## src/rtl/epcs_pkg.sv

```systemverilog
// Shared types and constants for the EPCS serial-flash responder.
package epcs_pkg;

  // Transaction phases of the responder.
  typedef enum logic [2:0] {
    ST_IDLE,
    ST_CMD,
    ST_ADDR,
    ST_DATA,
    ST_STAT,
    ST_DUMMY,
    ST_IDSTR,
    ST_IGNORE
  } epcs_state_e;

  // Supported opcodes.
  localparam logic [7:0] OP_READ = 8'h03;
  localparam logic [7:0] OP_RDSR = 8'h05;
  localparam logic [7:0] OP_RDID = 8'hAB;

  // Bit-counter terminal values (count is zero based).
  localparam logic [4:0] BYTE_LAST = 5'd7;
  localparam logic [4:0] ADDR_LAST = 5'd23;

endpackage

```

## src/rtl/epcs_sync_edge.sv

```systemverilog
// Two-flop synchronizer bank. One input (i_edge) additionally gets a delay
// flop for rise/fall detection; the others are plain level synchronizers.
module epcs_sync_edge #(
  parameter int             W       = 2,
  parameter logic [W-1:0]   RST_VAL = '0
) (
  input  logic         clk_clk,
  input  logic         reset_reset,
  input  logic         i_edge,
  input  logic [W-1:0] i_async,
  output logic         o_rise,
  output logic         o_fall,
  output logic [W-1:0] o_sync
);

  logic [1:0]   r_edge_ff;
  logic         r_edge_d;
  logic [W-1:0] r_ff1;
  logic [W-1:0] r_ff2;

  // Synchronize all inputs and keep a delayed copy of the edge input.
  always_ff @(posedge clk_clk) begin
    if (reset_reset) begin
      r_edge_ff <= 2'b00;
      r_edge_d  <= 1'b0;
      r_ff1     <= RST_VAL;
      r_ff2     <= RST_VAL;
    end else begin
      r_edge_ff <= {r_edge_ff[0], i_edge};
      r_edge_d  <= r_edge_ff[1];
      r_ff1     <= i_async;
      r_ff2     <= r_ff1;
    end
  end

  assign o_rise = r_edge_ff[1] & ~r_edge_d;
  assign o_fall = ~r_edge_ff[1] & r_edge_d;
  assign o_sync = r_ff2;

endmodule

```

## src/rtl/epcs_flash_responder.sv

```systemverilog
// EPCS (SPI mode 0, MSB first) flash target serving READ, READ STATUS and
// READ ID from a synchronous byte-wide memory port. All logic runs on clk_clk;
// dclk must be at most clk_clk/8 so a memory fetch lands before the next fall.
module epcs_flash_responder
  import epcs_pkg::*;
#(
  parameter int         ADDR_W     = 24,
  parameter logic [7:0] STATUS_VAL = 8'h00,
  parameter logic [7:0] SILICON_ID = 8'h16
) (
  input  logic              clk_clk,
  input  logic              reset_reset,
  input  logic              epcs_dclk,
  input  logic              epcs_sce,
  input  logic              epcs_sdo,
  output logic              epcs_data0,
  output logic [ADDR_W-1:0] mem_addr,
  output logic              mem_rd,
  input  logic [7:0]        mem_rdata,
  output logic              busy,
  output logic              cmd_err
);

  logic [1:0]  w_sync;
  logic        w_rise;
  logic        w_fall;
  logic        w_sce;
  logic        w_sdo;
  logic [7:0]  w_cmd;
  logic [23:0] w_addr_full;

  epcs_state_e       r_state;
  logic [4:0]        r_bitcnt;
  logic [6:0]        r_shin;
  logic [22:0]       r_addr;
  logic [7:0]        r_shout;
  logic              r_data0;
  logic [ADDR_W-1:0] r_mem_addr;
  logic              r_mem_rd;
  logic              r_rd_d;
  logic              r_cmd_err;

  // sce resets high so busy reads 0 straight out of reset.
  epcs_sync_edge #(
    .W       (2),
    .RST_VAL (2'b01)
  ) u_sync (
    .clk_clk     (clk_clk),
    .reset_reset (reset_reset),
    .i_edge      (epcs_dclk),
    .i_async     ({epcs_sdo, epcs_sce}),
    .o_rise      (w_rise),
    .o_fall      (w_fall),
    .o_sync      (w_sync)
  );

  assign w_sce       = w_sync[0];
  assign w_sdo       = w_sync[1];
  assign w_cmd       = {r_shin, w_sdo};
  assign w_addr_full = {r_addr, w_sdo};

  // Transaction FSM: input shifting on rises, output shifting on falls,
  // memory fetch on byte boundaries of a READ.
  always_ff @(posedge clk_clk) begin
    if (reset_reset) begin
      r_state    <= ST_IDLE;
      r_bitcnt   <= '0;
      r_shin     <= '0;
      r_addr     <= '0;
      r_shout    <= '0;
      r_data0    <= 1'b0;
      r_mem_addr <= '0;
      r_mem_rd   <= 1'b0;
      r_rd_d     <= 1'b0;
      r_cmd_err  <= 1'b0;
    end else begin
      r_mem_rd  <= 1'b0;
      r_cmd_err <= 1'b0;
      r_rd_d    <= r_mem_rd;
      if (w_sce) begin
        // Deselect aborts whatever was in flight.
        r_state  <= ST_IDLE;
        r_data0  <= 1'b0;
        r_bitcnt <= '0;
        r_shin   <= '0;
        r_addr   <= '0;
      end else begin
        case (r_state)
          ST_IDLE: begin
            r_state  <= ST_CMD;
            r_bitcnt <= '0;
          end
          ST_CMD: begin
            if (w_rise) begin
              r_shin <= w_cmd[6:0];
              if (r_bitcnt == BYTE_LAST) begin
                r_bitcnt <= '0;
                case (w_cmd)
                  OP_READ: r_state <= ST_ADDR;
                  OP_RDSR: begin
                    r_state <= ST_STAT;
                    r_shout <= STATUS_VAL;
                  end
                  OP_RDID: r_state <= ST_DUMMY;
                  default: begin
                    r_cmd_err <= 1'b1;
                    r_state   <= ST_IGNORE;
                  end
                endcase
              end else begin
                r_bitcnt <= r_bitcnt + 5'd1;
              end
            end
          end
          ST_ADDR: begin
            if (w_rise) begin
              r_addr <= w_addr_full[22:0];
              if (r_bitcnt == ADDR_LAST) begin
                r_bitcnt   <= '0;
                r_state    <= ST_DATA;
                r_mem_addr <= w_addr_full[ADDR_W-1:0];
                r_mem_rd   <= 1'b1;
              end else begin
                r_bitcnt <= r_bitcnt + 5'd1;
              end
            end
          end
          ST_DUMMY: begin
            if (w_rise) begin
              if (r_bitcnt == ADDR_LAST) begin
                r_bitcnt <= '0;
                r_state  <= ST_IDSTR;
                r_shout  <= SILICON_ID;
              end else begin
                r_bitcnt <= r_bitcnt + 5'd1;
              end
            end
          end
          ST_DATA, ST_STAT, ST_IDSTR: begin
            if (w_fall) begin
              r_data0 <= r_shout[7];
              r_shout <= {r_shout[6:0], 1'b0};
            end else if (w_rise) begin
              if (r_bitcnt == BYTE_LAST) begin
                // Byte boundary: reload the next output byte before the fall.
                r_bitcnt <= '0;
                case (r_state)
                  ST_DATA: begin
                    r_mem_addr <= r_mem_addr + ADDR_W'(1);
                    r_mem_rd   <= 1'b1;
                  end
                  ST_STAT:  r_shout <= STATUS_VAL;
                  ST_IDSTR: r_shout <= SILICON_ID;
                  default:  ;
                endcase
              end else begin
                r_bitcnt <= r_bitcnt + 5'd1;
              end
            end else if (r_state == ST_DATA && r_rd_d) begin
              r_shout <= mem_rdata;
            end
          end
          ST_IGNORE: r_data0 <= 1'b0;
          default:   r_state <= ST_IDLE;
        endcase
      end
    end
  end

  assign epcs_data0 = r_data0;
  assign mem_addr   = r_mem_addr;
  assign mem_rd     = r_mem_rd;
  assign busy       = ~w_sce;
  assign cmd_err    = r_cmd_err;

endmodule
```

## config.mk

```make
export PLATFORM = asap7
export DESIGN_NAME = epcs_flash_responder
export DESIGN_NICKNAME = d
export VERILOG_FILES = /design/src/rtl/epcs_pkg.sv /design/src/rtl/epcs_sync_edge.sv /design/src/rtl/epcs_flash_responder.sv
export SDC_FILE = /design/constraint.sdc
export NUM_CORES = 1
export LEC_CHECK = 0
export ABC_AREA = 1
export BUFFER_PORTS_ARGS = -buffer_cell BUFx4_ASAP7_75t_R
export CAP_MARGIN = 20
export CORE_MARGIN = 1
export CORE_UTILIZATION = 55
export CORNER = BC
export CTS_CLUSTER_DIAMETER = 25
export DETAILED_ROUTE_END_ITERATION = 10
export PLACE_DENSITY = 0.88
export SLEW_MARGIN = 20
export SYNTH_ARGS = -nofsm -noshare
export SYNTH_HDL_FRONTEND = slang
export SYNTH_HIERARCHICAL = 1
export SYNTH_MINIMUM_KEEP_SIZE = 0
export SYNTH_SLANG_ARGS = --single-unit
```

## constraint.sdc

```tcl
# times in ps, capacitances in fF
create_clock -name clk_clk -period 360 [get_ports clk_clk]
set_input_delay 54 -clock clk_clk [delete_from_list [all_inputs] [get_ports clk_clk]]
set_output_delay 54 -clock clk_clk [all_outputs]
set_load 3 [all_outputs]
```

==> impl_metrics.xml <==
<?xml version="1.0" encoding="UTF-8"?>
<metrics>
  <group name="sta">
    <metric name="setup_viol" unit="">0</metric>
    <metric name="final.min_clock_period" unit="ps">275.7</metric>
    <metric name="grt_setup_unrepaired" unit="">false</metric>
    <metric name="holdWs" unit="ps">18.96</metric>
    <metric name="total_count_of_max_transition_violations_in_the_final_report" unit="">0</metric>
    <metric name="max_slew.worst_pin.slew" unit="ps">138.7</metric>
    <metric name="clock-skew-final" unit="ps">3.587</metric>
    <metric name="max_freq" unit="MHz">3627</metric>
    <metric name="setup_total_negative_slack" unit="ps">0</metric>
    <metric name="final-hold-violation-count" unit="">0</metric>
    <metric name="max_slew_margin" unit="">0.5666</metric>
    <metric name="timing.final.crit_share" unit="">0.7658</metric>
    <metric name="worst_slack" unit="ps">84.30</metric>
  </group>
  <group name="drt">
    <metric name="first_pass_iters" unit="">3</metric>
    <metric name="drtIter0Drc" unit="">53</metric>
    <metric name="vias" unit="">4924</metric>
    <metric name="route.antenna.remaining_nets" unit="">0</metric>
    <metric name="route.final.wire_length" unit="µm">1271</metric>
    <metric name="routedWlPerCell" unit="µm">1.734</metric>
    <metric name="route.detailed.vias_per_inst" unit="">6.718</metric>
    <metric name="drcViolationCount" unit="">0</metric>
  </group>
  <group name="worst_setup_path">
    <metric name="r2r_setup_slack" unit="ps">84</metric>
    <metric name="r2r_end" unit="">r_addr[16]</metric>
    <metric name="required_time_at_the_worst_slack_endpoint" unit="ps">400</metric>
    <metric name="critical_path_class" unit="">flop to flop</metric>
    <metric name="worstRegToRegCells" unit="">6</metric>
    <metric name="rr_startpoint" unit="">r_state[2]</metric>
    <metric name="cpMaxStageDelayCell" unit="">DFFHQNx1_ASAP7_75t_R</metric>
    <metric name="crit_path_start_kind" unit="">flop</metric>
    <metric name="worst-endpoint-arrival" unit="ps">316</metric>
    <metric name="cp-end-kind" unit="">flop</metric>
    <metric name="worstPathCellList" unit="">NAND2x1, NOR2x1, AND2x2, INVx1, BUFx3, OA21x2</metric>
    <metric name="worstPathMaxFanout" unit="">23</metric>
    <metric name="crit_path_max_incr_delay" unit="ps">67</metric>
  </group>
  <group name="global_routing">
    <metric name="overflow" unit="">0</metric>
    <metric name="grt_first_pass_wirelength" unit="µm">2145</metric>
    <metric name="first_global_vias" unit="">4729</metric>
    <metric name="grt_start_max_net_pins" unit="">35</metric>
    <metric name="track_usage" unit="">0.09068</metric>
  </group>
  <group name="synthesis">
    <metric name="synth-simple-area-share" unit="">0.2874</metric>
    <metric name="ys_warn_count" unit="">33</metric>
    <metric name="synth.yosys.seq_area_share" unit="">0.3258</metric>
    <metric name="main_combinational_cell_family_by_area_after_synthesis" unit="">simple AND/OR/NAND/NOR gates</metric>
    <metric name="synth_adder_area_share" unit="">0</metric>
    <metric name="ys_types" unit="">32</metric>
    <metric name="post_synth.cell_area_avg" unit="µm²">0.1190</metric>
    <metric name="post_synth_inst_count" unit="">609</metric>
    <metric name="synth_seq_cells" unit="">81</metric>
    <metric name="synth.net_count" unit="">622</metric>
    <metric name="syn-cell-area" unit="µm²">72.49</metric>
    <metric name="parity_gate_share_of_the_synthesized_area_counting_xor_and_xnor_cells" unit="">0.01327</metric>
    <metric name="compound_gate_fraction_of_synth_area" unit="">0.2852</metric>
  </group>
  <group name="cts">
    <metric name="clock_sink_count" unit="">81</metric>
    <metric name="h-tree-depth" unit="">3</metric>
    <metric name="postCtsHoldBufs" unit="">0</metric>
    <metric name="insertion_delay" unit="ps">49</metric>
    <metric name="number_of_clock_buffers_inserted_by_tritoncts" unit="">9</metric>
    <metric name="post-cts-setup-buffers" unit="">0</metric>
    <metric name="postCtsResizedCells" unit="">0</metric>
    <metric name="ctsRootBufferMaster" unit="">BUFx4_ASAP7_75t_R</metric>
    <metric name="cts-root-to-sink-buffers" unit="">2</metric>
    <metric name="clk_pin_slew" unit="ps">20</metric>
    <metric name="cts_tree" unit="">built</metric>
  </group>
  <group name="floorplan">
    <metric name="initial_core_util" unit="">0.5584</metric>
    <metric name="die_x" unit="µm">13.48</metric>
    <metric name="core.rowCount" unit="">42</metric>
    <metric name="pin_count" unit="">41</metric>
    <metric name="fp.dieH" unit="µm">13.48</metric>
    <metric name="die-area" unit="µm²">181.7</metric>
    <metric name="coreArea" unit="µm²">129.8</metric>
  </group>
  <group name="power">
    <metric name="irDropWorstVdd" unit="mV">3.139</metric>
    <metric name="power.switching" unit="mW">0.1499</metric>
    <metric name="power.share.clock" unit="">0.423</metric>
    <metric name="leakage" unit="nW">50.45</metric>
    <metric name="cell_internal_pwr" unit="mW">0.5057</metric>
    <metric name="power_density" unit="mW/mm²">8202</metric>
    <metric name="netSwitchingFraction" unit="">0.2287</metric>
    <metric name="p_total" unit="mW">0.6556</metric>
    <metric name="combPwrFrac" unit="">0.059</metric>
    <metric name="seq_power_share" unit="">0.518</metric>
  </group>
  <group name="worst_hold_path">
    <metric name="hold_path.class" unit="">primary input to flop</metric>
    <metric name="holdPathStages" unit="">3</metric>
    <metric name="worstHoldStart" unit="">epcs_dclk</metric>
    <metric name="timing.hold.worst_endpoint" unit="">u_sync/r_edge_ff[0]</metric>
  </group>
  <group name="finish">
    <metric name="finish.net_count" unit="">657</metric>
    <metric name="layout_common_cells" unit="">91 x INVx1_ASAP7_75t_R, 81 x DFFHQNx1_ASAP7_75t_R, 71 x NOR2x1_ASAP7_75t_R</metric>
    <metric name="filler_cell_count" unit="">634</metric>
    <metric name="layout_commonest_cell" unit="">INVx1_ASAP7_75t_R</metric>
    <metric name="final_layout_size_suffix_gt1_frac" unit="">0.2265</metric>
    <metric name="antenna_cells_inserted" unit="">0</metric>
    <metric name="post_route_non_filler_standard_cell_count" unit="">733</metric>
    <metric name="syn2layout_area_growth" unit="%">10.28</metric>
  </group>
  <group name="outcome">
    <metric name="status" unit="">finished clean</metric>
  </group>
  <group name="placement">
    <metric name="gpl.final_weighted_congestion" unit="">0.5397</metric>
    <metric name="numPlacedInstances" unit="">717</metric>
    <metric name="number_of_port_buffers" unit="">40</metric>
    <metric name="detailed_place_hpwl" unit="µm">974.5</metric>
    <metric name="dp_worst_setup_slack" unit="ps">85.60</metric>
  </group>
  <group name="run">
    <metric name="timing.max_cap.violations" unit="">0</metric>
  </group>
</metrics>
cells in the mapped netlist (all sizes together):
master / count / area share
AND4: 4 / 0.0056
NOR2: 77 / 0.098
OAI21: 45 / 0.072
NAND2: 74 / 0.095
AND3: 9 / 0.011
XNOR2: 1 / 0.0022
AOI21: 58 / 0.093
DFFHQN: 81 / 0.33
AO22: 3 / 0.0054
OA21: 33 / 0.046
XOR2: 5 / 0.011
AND2: 22 / 0.027
OR4: 2 / 0.0028
INV: 99 / 0.063
AOI22: 2 / 0.0040
OR2: 2 / 0.0024
OA211: 1 / 0.0016
NAND3: 16 / 0.035
BUF: 22 / 0.026
AO32: 2 / 0.0032
NOR3: 5 / 0.011
AO21: 42 / 0.051
OAI22: 4 / 0.0080
final cells by class:
type	instances	area (µm²)	share of cell area
Sequential cell	81	23.62	0.2955
Tap cell	84	2.449	0.03064
Inverter	99	4.549	0.05690
Clock buffer	14	2.100	0.02626
Clock inverter	2	0.1458	0.001824
Multi-Input combinational cell	407	42.47	0.5313
Timing Repair Buffer	46	4.607	0.05763
per-layer routing:
layer	track usage	share of wire	routed length, µm
M7	0	0	0
M6	0	0	0
M5	0.02701	0.028	35
M4	0.02142	0.082	104
M3	0.1862	0.51	647
M2	0.2063	0.38	484
flip-flops by register name, summed over array words and instances (netlist names), 2 cells and up:
signal / cells
mem_addr: 24
r_addr: 23
r_shout: 8
r_shin: 7
r_bitcnt: 5
r_state: 3
u_sync/o_sync: 2
u_sync/r_edge_ff: 2
u_sync/r_ff1: 2
power by group through the flow:
stage	clock network, mW	logic [mW]	registers (mW)
after floorplan	0	0.0324	0.353
after global placement	0	0.0382	0.353
after detailed placement	0	0.0385	0.353
after CTS	0.277	0.0386	0.340
after global routing	0.286	0.0403	0.340
final	0.277	0.0385	0.340
cells by family (layout without fill, tap and decap cells):
family	Yosys count	after routing
XOR/XNOR	6	6
AO/OA/AOI/OAI	190	190
AND/OR/NAND/NOR	211	211
buffers and inverters	121	161
flip-flops	81	81
worst max path at each step:
stage               slack [ps]  depth (start not counted)             from      endpoint
floorplan                  139                         11  u_sync/r_edge_d  mem_addr[10]
global placement            91                          6       r_state[2]    r_addr[16]
detailed placement          86                          6       r_state[2]    r_addr[16]
CTS                         87                          6       r_state[2]    r_addr[16]
global route                76                          6       r_state[2]    r_addr[16]
finish                      84                          6       r_state[2]    r_addr[16]
through the flow:
step             util  area [µm²]
4_1_cts        0.6158       79.94
3_3_place_gp   0.5985       77.70
3_5_place_dp   0.5985       77.70
6_report       0.6158       79.94
5_1_grt        0.6158       79.94
2_1_floorplan       -       72.49
worst max-delay path: cells and delay by family, from the launching register on:
family	cells	cell delay, ps
buffers and inverters	2	82
AND/OR/NAND/NOR	3	96
AO/OA/AOI/OAI	1	18
flip-flops	1	67
(Power assumes the default switching activity.)
